File: config.mk
export PLATFORM = asap7
export DESIGN_NAME = pc_fetch_stage
export DESIGN_NICKNAME = d
export VERILOG_FILES = /design/src/rtl/pc_fetch_stage.sv
export SDC_FILE = /design/constraint.sdc
export NUM_CORES = 1
export LEC_CHECK = 0
export CAP_MARGIN = 20
export CORE_MARGIN = 0.75
export CORE_UTILIZATION = 44
export CORNER = TC
export CTS_CLUSTER_SIZE = 10
export DETAILED_ROUTE_END_ITERATION = 6
export DONT_BUFFER_PORTS = 1
export MAX_ROUTING_LAYER = M5
export PLACE_DENSITY = 0.63
export SLEW_MARGIN = 15
export SYNTH_ARGS = -nofsm -noshare
export SYNTH_HDL_FRONTEND = slang
export SYNTH_SLANG_ARGS = --single-unit
File: constraint.sdc
# times in ps, capacitances in fF
create_clock -name clk -period 400 [get_ports clk]
set_clock_uncertainty 20 [all_clocks]
set_input_delay 40 -clock clk [delete_from_list [all_inputs] [get_ports clk]]
set_output_delay 40 -clock clk [all_outputs]
set_load 1 [all_outputs]
File: src/rtl/pc_fetch_stage.sv
// Instruction-fetch stage: owns the PC, selects the next PC and feeds IF/ID over a valid/ready handshake.
// Optional feature: define DELAY_SLOT_EN to keep the IF slot valid across a redirect (MIPS branch delay slot).
module pc_fetch_stage #(
    parameter logic [31:0] RESET_PC  = 32'h0000_3000,
    parameter int          CNT_WIDTH = 32
) (
    input  logic                 clk,
    input  logic                 reset_n,
    output logic [31:0]          pc_o,
    input  logic [31:0]          pc_plus4_i,
    input  logic [31:0]          instr_i,
    input  logic                 redirect_valid_i,
    input  logic [31:0]          redirect_target_i,
    output logic                 if_valid_o,
    input  logic                 if_ready_i,
    output logic [31:0]          instr_o,
    output logic [31:0]          if_pc_o,
    output logic                 fetch_adel_o,
    output logic [CNT_WIDTH-1:0] fetch_cnt_o
);

    typedef enum logic [1:0] {
        BOOT = 2'd0,
        RUN  = 2'd1,
        PEND = 2'd2
    } state_e;

    state_e               state_q, state_d;
    logic [31:0]          pc_q, pc_d;
    logic [31:0]          pend_q, pend_d;
    logic [CNT_WIDTH-1:0] cnt_q, cnt_d;
    logic                 pend_valid;
    logic                 advance;
    logic                 xfer;

    // A pending redirect exists exactly while the FSM sits in PEND.
    assign pend_valid = (state_q == PEND);

`ifdef DELAY_SLOT_EN
    assign if_valid_o = (state_q != BOOT);
`else
    assign if_valid_o = (state_q == RUN) & ~redirect_valid_i;
`endif

    // Killed slots still advance the PC; only BOOT and stalls hold it.
    assign advance = (state_q != BOOT) & if_ready_i;
    assign xfer    = if_valid_o & if_ready_i;

    always_comb begin
        // NOTE: every signal gets a default first so no path leaves it unassigned (no latch).
        state_d = state_q;
        pc_d    = pc_q;
        pend_d  = pend_q;
        cnt_d   = cnt_q;

        if (xfer) begin
            cnt_d = cnt_q + CNT_WIDTH'(1);
        end

        if (state_q == BOOT) begin
            state_d = RUN;
        end else if (advance) begin
            state_d = RUN;
            if (redirect_valid_i) begin
                pc_d = redirect_target_i;
            end else if (pend_valid) begin
                pc_d = pend_q;
            end else begin
                pc_d = pc_plus4_i;
            end
        end else if (redirect_valid_i) begin
            // Stalled: remember the latest redirect until IF/ID accepts again.
            state_d = PEND;
            pend_d  = redirect_target_i;
        end
    end

    always_ff @(posedge clk or negedge reset_n) begin
        if (!reset_n) begin
            state_q <= BOOT;
            pc_q    <= RESET_PC;
            pend_q  <= '0;
            cnt_q   <= '0;
        end else begin
            // NOTE: sequential state uses non-blocking assignments so all flops update together.
            state_q <= state_d;
            pc_q    <= pc_d;
            pend_q  <= pend_d;
            cnt_q   <= cnt_d;
        end
    end

    assign pc_o         = pc_q;
    assign if_pc_o      = pc_q;
    assign instr_o      = instr_i;
    assign fetch_adel_o = (pc_q[1:0] != 2'b00);
    assign fetch_cnt_o  = cnt_q;

endmodule

Yosys cells after proc, flatten, opt, wreduce, memory -nomap -nowiden
Cells that the tools add are included.
Widths: inputs -> output; s select.
- flip-flop bits (word level): 98
- bits of input ports: 100
- output and inout bits: 130
- logic and storage cells: 24
- add/subtract/negate cells: 1
- equal/unequal tests: 2
- muxes and demuxes: 5
- bitwise logic cells: 6
- reductions and logical operators: 6
- operator list (operator ; count):
    $mux 32 ; 2
    $add 32x1->32 const B ; 1
    $mux 2 ; 3
    $reduce_bool 2->1 ; 2
    $and 1x1->1 ; 3
    $not 1->1 ; 3
    $reduce_and 3->1 ; 1
    $reduce_bool 3->1 ; 1
    $eq 2x1->1 const B ; 1
    $eq 2x2->1 const B ; 1
    $logic_not 2->1 ; 1
    $reduce_and 2->1 ; 1

Logic depth before layout (Yosys ltp)
Gate-level depths: netlist of run 1.
- depth in word-level cells: 4
- depth in mapped cells: 7
- depth with buffers taken out: 5

Worst setup path before layout of run 1
No wires, ideal clock.
- kind: register to register
- start: reg state_q[1]
- end: reg cnt_q[19], in the netlist fetch_cnt_o[19]
- setup time: 25.8 ps
- arrival: 275.6 ps
- required time: 354.2 ps
- setup slack: 78.6 ps
- stages on the path, launching flop included: 6
- buffers on the path: 0
- period minus slack after synthesis: 321.4 ps
- path through: DFFASRHQNx1 > INVx1 > OR5x1 > OR5x1 > OR5x1 > XNOR2x1
- word-level cells in the longest chain between the ends: 3
- ends and longest elaborated chain (what ; RTL line ; RTL):
    from (decl) ; 28 ; state_e state_q, state_d;
    from (signal assigned) ; 86 ; state_q <= state_d;
    $eq 2x1->1 ; 42 ; assign if_valid_o = (state_q == RUN) & ~redirect_valid_i;
    $and 1x1->1 ; 42 ;
    $and 1x1->1 ; 47 ; assign xfer = if_valid_o & if_ready_i;
    to (signal assigned) ; 89 ; cnt_q <= cnt_d;
    to (decl) ; 31 ; logic [CNT_WIDTH-1:0] cnt_q, cnt_d;
No other way between the ends.
A chain may end at the register's enable or synchronous reset.

Worst setup path in the final report of run 1
- start: reg state_q[1]
- end: reg pend_q[1]
- word-level cells in the longest chain between the ends: 4
- elaborated cells between the ends (all ways): 6
- those cells by class: 3 x bitwise; 3 x reduce/logical
- ends and longest elaborated chain (what ; RTL line ; RTL):
    $reduce_bool 2->1 ; 46 ; assign advance = (state_q != BOOT) & if_ready_i;
    $and 1x1->1 ; 46 ;
    $not 1->1 (no source line) ; -- ;
    $reduce_and 3->1 (no source line) * ; -- ;
    to (signal assigned) ; 88 ; pend_q <= pend_d;
    to (decl) ; 30 ; logic [31:0] pend_q, pend_d;
Mark *: on every way between the ends. The rest lies on a longest branch, timed or not.

==> results of run 1 <==
## synthesized netlist by cell type (all sizes together)
library cell    n
AND2           34
AND3           33
AO21           98
AOI21           1
BUF            95
DFFASRHQN      98
INV           100
NAND2          36
NOR2           37
OA21           32
OA211           1
OAI21           2
OR2             5
OR3            21
OR4            11
OR5            10
TIEHI           1
XNOR2          30
## critical path, stage by stage (launching register included)
cell,delay (ps)
DFFASRHQNx1,76
INVx1,20
BUFx3,55
OA211x2,82
BUFx6f,43
NOR2x1,14
AO21x1,23
BUFx2,18
## cell families after synthesis
family,synth area share
AOI/OAI and AO/OA,0.149
xor gates and xnor gates,0.0587
other,0.000530
and+or+nand+nor,0.204
DFF,0.450
buffers and inverters,0.137
## path summary, 6_finish.rpt
kind | endpoint | slack, ps | cells after the start
max | pend_q[1]$_DFFE_PN0P_ | 40 | 7
min | pend_q[25]$_DFFE_PN0P_ | 4 | 4
max reg2reg | pend_q[1]$_DFFE_PN0P_ | 40 | 7
min reg2reg | if_pc_o[2]$_DFFE_PN0P_ | 49 | 2
max in group asynchronous | pend_q[20]$_DFFE_PN0P_ | 275 | 5
min in group asynchronous | if_pc_o[13]$_DFFE_PN1P_ | 12 | 5
## final cells by class
cell class / count / share of cell area
Clock buffer: 11 / 0.0124
Clock inverter: 4 / 0.00332
Inverter: 100 / 0.0453
Multi-Input combinational cell: 351 / 0.352
Sequential cell: 98 / 0.385
Tap cell: 100 / 0.0302
Tie cell: 98 / 0.0444
Timing Repair Buffer: 158 / 0.128
## metrics by stage
step / area (sq um) / setup WS, ps
6_report: 96.5 / 39.7
5_1_grt: 96.5 / 25.9
4_1_cts: 96.0 / 39.9
3_5_place_dp: 84.0 / 52.5
3_3_place_gp: 84.0 / 59.3
2_1_floorplan: 86.7 / 78.6
## flip-flops by register name, summed over array words and instances (netlist names)
| register | flops |
|---|---|
| pend_q | 32 |
| fetch_cnt_o | 32 |
| if_pc_o | 32 |
| state_q | 2 |
## report_power, final
| part | internal (mW) | switching [mW] |
|---|---|---|
| sequential | 0.294 | 0.0409 |
| combinational | 0.109 | 0.103 |
| clock | 0.0581 | 0.0984 |
## metal layers
metal  vias up  track usage
M7           -            -
M1        2223            -
M5           0       0.0314
M3         405        0.179
M2        3235        0.203
M6           0            -
M4         170       0.0343
==> key figures, run 1 <==
Detailed routing
  • M4 wire len: 196 um
  • Remaining DRCs: 0
  • WL M2: 641 um
  • Average wire per standard cell: between 1.5 and 2 um
  • DR vias: 6033
  • Iter 0 DRT Violations: 118
  • Router iterations before antenna repair: 3
  • Vias/cell: approximately 6.6
  • Final WL: 1720 um
  • M3 WL post-DR: around 800 um
  • Antenna-violating nets left: 0
  • Top layer in use: M5

Layout
  • Highest-count cells in the layout ignoring fill and taps: 147 x BUFx2, 100 x INVx1, 98 x DFFASRHQNx1, 98 x TIEHIx1, 97 x AO21x1
  • Most common cell after layout, fill and taps aside: BUFx2
  • Antenna Cells: 0
  • Fin util: 0.523
  • Multi-input logic area: about 34 sq um
  • Area delta synth->final: 17.1%
  • # nets final: 916
  • Fin cells: a little over 900
  • Fill cell count: 986
  • Share of layout cells above drive strength 1: 0.334
  • Register area: 37.1 sq um

Timing
  • Slew Viols, Final: 0
  • RSZ-0062 raised after global routing: no
  • Hold Slack: 4.29 ps
  • Fin crit period: 360 ps
  • Slew margin rel.: 0.512
  • Fmax achieved: 2.78 GHz
  • Slew @ Worst Pin: 156 ps
  • Final Setup Violations: 0
  • Setup tns final: 0 ps
  • Final period util: 0.901
  • Hold Fails Final Rpt: 0

Floorplan
  • DIE WIDTH: 15.2 um
  • Die footprint: 231 sq um
  • Core Region: 184 sq um
  • # rows: 50
  • Starting Density: 0.447
  • DIE HEIGHT: 15.2 um
  • # IOs: 230

Clock network
  • Clock-pin slew on the worst setup and hold paths: around 30 ps
  • TritonCTS clock tree: done
  • Clock buffer count from CTS: 9
  • Post-CTS Setup Bufs: 0
  • H-tree lvl count: 3
  • Clock Sink Count: 98
  • CTS Root Cell: BUFx4
  • Clock Latency Late Sink: 66 ps
  • CTS max path bufs: 2
  • Post-CTS Hold Fix Bufs: 140

Yosys
  • Yosys warnings: 1
  • Area contributors post-synth: DFFASRHQNx1 45%, AO21x1 10%, BUFx2 8.3%, XNOR2x2 5.4%, INVx1 5.3%
  • Seq/Total Area, Yosys: 0.450
  • Top cell type's share of synthesized area: 0.450
  • Post-synth top area cell: DFFASRHQNx1
  • Syn_area_per_cell: 0.128 sq um
  • Unique cell type count in the Yosys netlist: 20
  • Cells after synthesis: 645
  • Synthesis-stage register bit count: between 90 and 100
  • Netlist Area Pre-Place: 82.5 sq um

Power and ir drop
  • Leakage: about 63 nW
  • Pwr/cell area: 7290 nW/um^2
  • Overall power: just over 0.7 mW
  • Worst vdd ir: 2.44 mV

Global route
  • Total gr overflow: 0
  • Vias in the first global route: 5695
  • First-pass GRT wire length: 2700 um
  • Gr usage total: 0.119
  • Largest net degree at the start of global routing: 97

Placement
  • Placer Congestion: 0.559
  • Cells after DPL: 757
  • I/O Buffers: 0
  • Final HPWL DP: 1140 um

Min path
  • HP Class: primary input to flip-flop
  • Hold path start: redirect_target_i[25]

Setup path
  • Maximum fanout along the worst path: 34
  • Worst setup path class: flip-flop to flip-flop
  • R2r startpoint: state_q[1]$_DFFE_PN0P_
  • Setup crit start kind: flip-flop
  • Setup crit start: state_q[1]$_DFFE_PN0P_
  • Crit path arrival time: between 400 and 500 ps
  • Crit path required time: 443 ps
  • CP endpoint kind: flip-flop

Run status
  • Outcome: completed

Flow run
  • MaxCap Viol Count: 0
Power figures use the tool's default switching activity.
==> inputs of run 2 (changes only) <==
--- a/config.mk
+++ b/config.mk
@@ -9,7 +9,8 @@
 export CORE_MARGIN = 0.75
 export CORE_UTILIZATION = 44
 export CORNER = TC
-export CTS_CLUSTER_SIZE = 10
+export CTS_BUF_LIST = BUFx4_ASAP7_75t_R BUFx8_ASAP7_75t_R
+export CTS_CLUSTER_SIZE = 8
 export DETAILED_ROUTE_END_ITERATION = 6
 export DONT_BUFFER_PORTS = 1
 export MAX_ROUTING_LAYER = M5
==> run 2 against run 1 <==
Sequential power is essentially flat. Global-route usage is essentially flat. Non-clock buffer count shrank 3. Flip-flop and latch count is the same. Utilization shrank 0.18 points. Via count shrank 0.50%. Critical path depth is the same. Clock power shrank 5%. Worst setup slack lost 1.1 ps. Hold slack lost 0.32 ps. Combinational power is essentially flat. Critical path type unchanged. Critical endpoint unchanged. Largest cell class unchanged.
==> key figures, run 2 (same netlist as run 1, synthesis figures left out) <==
Global route
  • Gr usage total: 0.118
  • First-pass GRT wire length: roughly 2700 um
  • Largest net degree at the start of global routing: 97
  • Total gr overflow: 0
  • Vias in the first global route: 5689

Detailed routing
  • Iter 0 DRT Violations: roughly 110
  • Router iterations before antenna repair: 2
  • Vias/cell: 6.55
  • M4 wire len: 193 um
  • DR vias: around 6k
  • WL M2: 643 um
  • Antenna-violating nets left: 0
  • Final WL: 1710 um
  • M3 WL post-DR: 792 um
  • Average wire per standard cell: 1.87 um
  • Remaining DRCs: 0

Timing
  • Slew Viols, Final: 0
  • Final period util: 0.903
  • Hold Slack: 3.97 ps
  • Slew margin rel.: 0.521
  • Fmax achieved: 2.77 GHz
  • Final Setup Violations: 0
  • RSZ-0062 raised after global routing: no
  • Hold Fails Final Rpt: 0
  • Slew @ Worst Pin: 153 ps
  • Setup tns final: 0 ps
  • Fin crit period: ~360 ps

Placement
  • Placer Congestion: 0.559
  • I/O Buffers: 0
  • Final HPWL DP: 1140 um

Setup path
  • Worst setup path class: flip-flop to flip-flop
  • Setup crit start: state_q[1]$_DFFE_PN0P_
  • R2r startpoint: state_q[1]$_DFFE_PN0P_
  • Setup crit start kind: flip-flop
  • Crit path cell chain: INVx1 -> BUFx3 -> OA211x2 -> BUFx6f -> NOR2x1 -> AO21x1 -> BUFx2
  • CP endpoint kind: flip-flop
  • Critical Path Max Stage Delay: 83 ps
  • Crit path arrival time: 404 ps
  • Crit-path slowest cell: OA211x2
  • Top cell family by delay on the critical path: buffers and inverters
  • Maximum fanout along the worst path: 34
  • Crit path required time: 442 ps
  • Critical path buffers and inverters: 4

Clock network
  • TritonCTS clock tree: done
  • CTS Root Cell: BUFx4
  • Post-CTS Setup Bufs: 0
  • Clock Latency Late Sink: between 60 and 70 ps
  • Clock-pin slew on the worst setup and hold paths: ~31 ps
  • Clock buffer count from CTS: 9
  • CTS max path bufs: 2
  • H-tree lvl count: 3
  • Post-CTS Hold Fix Bufs: 140
  • Clock Sink Count: 98

Floorplan
  • # rows: 50
  • DIE WIDTH: approximately 15 um
  • Starting Density: 0.447
  • Core Region: 184 sq um
  • Die footprint: about 230 sq um
  • # IOs: 230
  • DIE HEIGHT: between 15 and 20 um

Min path
  • HP Class: primary input to flip-flop
  • Hold path start: redirect_target_i[25]

Power and ir drop
  • Leakage: 62.2 nW
  • Worst vdd ir: 2.02 mV
  • Pwr/cell area: 7230 nW/um^2

Layout
  • Share of layout cells above drive strength 1: 0.332
  • Antenna Cells: 0
  • Highest-count cells in the layout ignoring fill and taps: 143 x BUFx2, 100 x INVx1, 98 x DFFASRHQNx1, 98 x TIEHIx1, 97 x AO21x1
  • Area delta synth->final: 16.7%
  • Most common cell after layout, fill and taps aside: BUFx2
  • # nets final: just over 900

Flow run
  • MaxCap Viol Count: 0

Run status
  • Outcome: completed
[run 2: cell count changes in the layout (fill, tap and decap cells not counted), sizes merged]
cell and delta:
INV +1, BUF -4
[run 2: worst paths after layout]
check	slack [ps]	endpoint	depth (start not counted)
max in group asynchronous	276	pend_q[20]$_DFFE_PN0P_	5
min in group asynchronous	11	if_pc_o[13]$_DFFE_PN1P_	5
setup / recovery	39	pend_q[1]$_DFFE_PN0P_	7
hold reg to reg	49	if_pc_o[2]$_DFFE_PN0P_	2
hold / removal	4	pend_q[25]$_DFFE_PN0P_	4
setup reg to reg	39	pend_q[1]$_DFFE_PN0P_	7
[run 2: layout make-up]
| type | count | area [sq um] |
|---|---|---|
| inverter | 100 | 4.37 |
| multi-input combinational | 351 | 34.0 |
| tap | 100 | 2.92 |
| clock inverter | 5 | 0.379 |
| clock buffer | 10 | 1.02 |
| fill | 987 | 88.2 |
| timing repair buffer | 155 | 12.1 |
| sequential | 98 | 37.1 |
| tie | 98 | 4.29 |
[run 2: routing by layer]
metal	global-route usage	share of wire
M2	0.203	0.38
M3	0.179	0.46
M4	0.0343	0.11
M5	0.0303	0.048
M6	-	0
M7	-	0
[run 2: power by group]
group | internal, mW | total (mW) | switching (mW)
Clock | 0.0503 | 0.149 | 0.0984
Sequential | 0.294 | 0.335 | 0.0408
Combinational | 0.109 | 0.212 | 0.103
Total | 0.453 | 0.695 | 0.242
[run 2: worst reg2reg max path: cells and delay by family, from the launching register on]
family | cells | stage delay (ps)
AO/OA/AOI/OAI | 2 | 107
AND/OR/NAND/NOR | 1 | 16
buffers and inverters | 4 | 139
flip-flops | 1 | 76
[run 2: metrics by stage]
stage               total power, mW  worst slack (ps)  cells  area (sq um)  utilization
CTS                           0.696              39.9    912          95.8        0.520
global placement              0.506              59.3    757          84.0        0.456
detailed placement            0.508              52.5    757          84.0        0.456
floorplan                     0.511              78.6    742          86.7            -
finish                        0.695              38.6    917          96.2        0.522
global route                  0.722              26.0    917          96.2        0.522
==> inputs of run 3 (changes only) <==
--- a/config.mk
+++ b/config.mk
@@ -6,15 +6,17 @@
 export NUM_CORES = 1
 export LEC_CHECK = 0
 export CAP_MARGIN = 20
+export CELL_PAD_IN_SITES_DETAIL_PLACEMENT = 1
+export CELL_PAD_IN_SITES_GLOBAL_PLACEMENT = 2
 export CORE_MARGIN = 0.75
-export CORE_UTILIZATION = 44
+export CORE_UTILIZATION = 40
 export CORNER = TC
 export CTS_BUF_LIST = BUFx4_ASAP7_75t_R BUFx8_ASAP7_75t_R
 export CTS_CLUSTER_SIZE = 8
 export DETAILED_ROUTE_END_ITERATION = 6
 export DONT_BUFFER_PORTS = 1
 export MAX_ROUTING_LAYER = M5
-export PLACE_DENSITY = 0.63
+export PLACE_DENSITY = 0.86
 export SLEW_MARGIN = 15
 export SYNTH_ARGS = -nofsm -noshare
 export SYNTH_HDL_FRONTEND = slang
==> run 3 against run 2 <==
Global-route usage is 0.38 points higher. Sequential share of layout area barely moved. Register-to-register slack worse by 5 ps. Via count is 0.78% lower. Non-clock buffer count shrank 2. Worst setup slack lost 4.7 ps. Clock power up 10%. Utilization decreased by 4.3 points. Critical path type unchanged.
==> key figures, run 3 (same netlist as run 1, synthesis figures left out) <==
Run status
  • Outcome: completed

Floorplan
  • # IOs: between 200 and 250
  • # rows: 52
  • Die footprint: 251 sq um
  • DIE HEIGHT: 15.9 um
  • Starting Density: 0.410
  • Core Region: 201 sq um
  • DIE WIDTH: approximately 16 um

Detailed routing
  • M3 WL post-DR: 897 um
  • Iter 0 DRT Violations: 126
  • DR vias: 5956
  • M4 wire len: between 150 and 200 um
  • Average wire per standard cell: around 2 um
  • WL M2: between 700 and 800 um
  • Final WL: 1890 um
  • Antenna-violating nets left: 0
  • Vias/cell: 6.47
  • Router iterations before antenna repair: 4
  • Remaining DRCs: 0

Placement
  • Placed cell areas: 84.0 sq um
  • Placer Congestion: about 0.56
  • Setup WS pre-CTS: approximately 60 ps
  • I/O Buffers: 0
  • Final HPWL DP: 1240 um

Layout
  • Area delta synth->final: 16.7%
  • Fill cell count: 1389
  • # nets final: ~910
  • Share of layout cells above drive strength 1: 0.331
  • Fin area: 96.2 sq um
  • Most common cell after layout, fill and taps aside: BUFx2
  • Highest-count cells in the layout ignoring fill and taps: 140 x BUFx2, 100 x INVx1, 98 x DFFASRHQNx1, 98 x TIEHIx1, 97 x AO21x1
  • Antenna Cells: 0

Timing
  • Setup WS post-layout: 33.9 ps
  • Fin crit period: 366 ps
  • Setup tns final: 0 ps
  • Hold Fails Final Rpt: 0
  • Slew Viols, Final: 0
  • Final period util: 0.915
  • Hold Slack: 4.47 ps
  • Slew margin rel.: 0.436
  • Slew @ Worst Pin: 181 ps
  • Fmax achieved: 2.73 GHz
  • Final Setup Violations: 0
  • RSZ-0062 raised after global routing: no

Clock network
  • TritonCTS clock tree: done
  • Clock buffer count from CTS: 9
  • CTS Root Cell: BUFx4
  • Post-CTS Hold Fix Bufs: between 100 and 150
  • CTS max path bufs: 2
  • Clock Sink Count: 98
  • H-tree lvl count: 3
  • Clock-pin slew on the worst setup and hold paths: 30 ps
  • Clock Latency Late Sink: 66 ps
  • Post-CTS Setup Bufs: 0

Min path
  • HP Class: primary input to flip-flop
  • Hold path start: redirect_target_i[8]
  • Hold Path Sink: pend_q[8]$_DFFE_PN0P_
  • Hold depth: 4

Power and ir drop
  • Comb pwr share: 0.298
  • Leakage: 62.0 nW
  • Flop pwr share: 0.471
  • Worst vdd ir: roughly 1.9 mV
  • Power share of the clock group: 0.230
  • P_sw: roughly 0.24 mW
  • Internal cell power: 0.468 mW
  • Sw frac: 0.344
  • Pwr/cell area: 7400 nW/um^2

Setup path
  • Maximum fanout along the worst path: 38
  • Reg2reg path depth: 7
  • Crit-path slowest cell: DFFASRHQNx1
  • Setup crit start kind: flip-flop
  • Critical Path Max Stage Delay: 76 ps
  • R2r startpoint: state_q[1]$_DFFE_PN0P_
  • CP endpoint kind: flip-flop
  • R2r endpoint: pend_q[31]$_DFFE_PN0P_
  • Crit path cell chain: INVx1 -> BUFx3 -> OA211x2 -> BUFx10 -> NOR2x1 -> AO21x1 -> BUFx2
  • Worst setup path class: flip-flop to flip-flop
  • Critical path buffers and inverters: 4
  • CP Depth: 7
  • R2r setup slk: 34 ps
  • Crit path arrival time: roughly 400 ps
  • Top cell family by delay on the critical path: buffers and inverters
  • Crit path required time: around 440 ps

Flow run
  • MaxCap Viol Count: 0

Global route
  • Vias in the first global route: 6147
  • Gr usage total: 0.122
  • Total gr overflow: 0
  • Largest net degree at the start of global routing: 97
  • First-pass GRT wire length: 3000 um
[run 3: cell types whose count changed in the layout (fill, tap and decap cells not counted), sizes merged]
cell	delta
INV	-1
[run 3: power by group through the flow]
stage / Combinational [mW] / Clock, mW / Sequential (mW)
floorplan: 0.175 / 0 / 0.336
global placement: 0.164 / 0 / 0.341
detailed placement: 0.167 / 0 / 0.342
CTS: 0.212 / 0.168 / 0.335
global route: 0.226 / 0.176 / 0.339
finish: 0.212 / 0.164 / 0.336
[run 3: layout make-up]
type | count | area [sq um] | area share
Sequential cell | 98 | 37.1 | 0.386
Multi-Input combinational cell | 351 | 34.0 | 0.353
Timing Repair Buffer | 153 | 11.8 | 0.122
Inverter | 100 | 4.37 | 0.0454
Tie cell | 98 | 4.29 | 0.0445
Tap cell | 104 | 3.03 | 0.0315
Clock buffer | 12 | 1.37 | 0.0142
Clock inverter | 4 | 0.306 | 0.00318
[run 3: worst max path at each step]
| stage | startpoint | endpoint | slack [ps] |
|---|---|---|---|
| final | state_q[1]$_DFFE_PN0P_ | pend_q[31]$_DFFE_PN0P_ | 34 |
| after global routing | state_q[0]$_DFFE_PN0P_ | pend_q[17]$_DFFE_PN0P_ | 20 |
| after CTS | state_q[1]$_DFFE_PN0P_ | pend_q[19]$_DFFE_PN0P_ | 42 |
| after detailed placement | fetch_cnt_o[1]$_DFFE_PN0P_ | fetch_cnt_o[19]$_DFFE_PN0P_ | 60 |
| after global placement | fetch_cnt_o[1]$_DFFE_PN0P_ | fetch_cnt_o[19]$_DFFE_PN0P_ | 62 |
| after floorplan | state_q[1]$_DFFE_PN0P_ | fetch_cnt_o[19]$_DFFE_PN0P_ | 79 |
[run 3: layer usage]
layer	GRT usage	part of all wire	up-vias
M7	-	0	-
M5	0.0332	0.052	0
M1	-	-	2214
M3	0.190	0.47	361
M4	0.0295	0.095	176
M2	0.207	0.38	3205
M6	-	0	0
[run 3: tightest hold or removal path: stages]
cell and delay [ps]:
BUFx2 15, BUFx2 18, AO21x1 20, BUFx2 17
[run 3: through the flow]
| step | cells | util | power (mW) |
|---|---|---|---|
| 2_1_floorplan | 742 | - | 0.511 |
| 3_3_place_gp | 762 | 0.418 | 0.505 |
| 3_5_place_dp | 762 | 0.418 | 0.510 |
| 4_1_cts | 918 | 0.478 | 0.716 |
| 5_1_grt | 920 | 0.479 | 0.740 |
| 6_report | 920 | 0.479 | 0.713 |
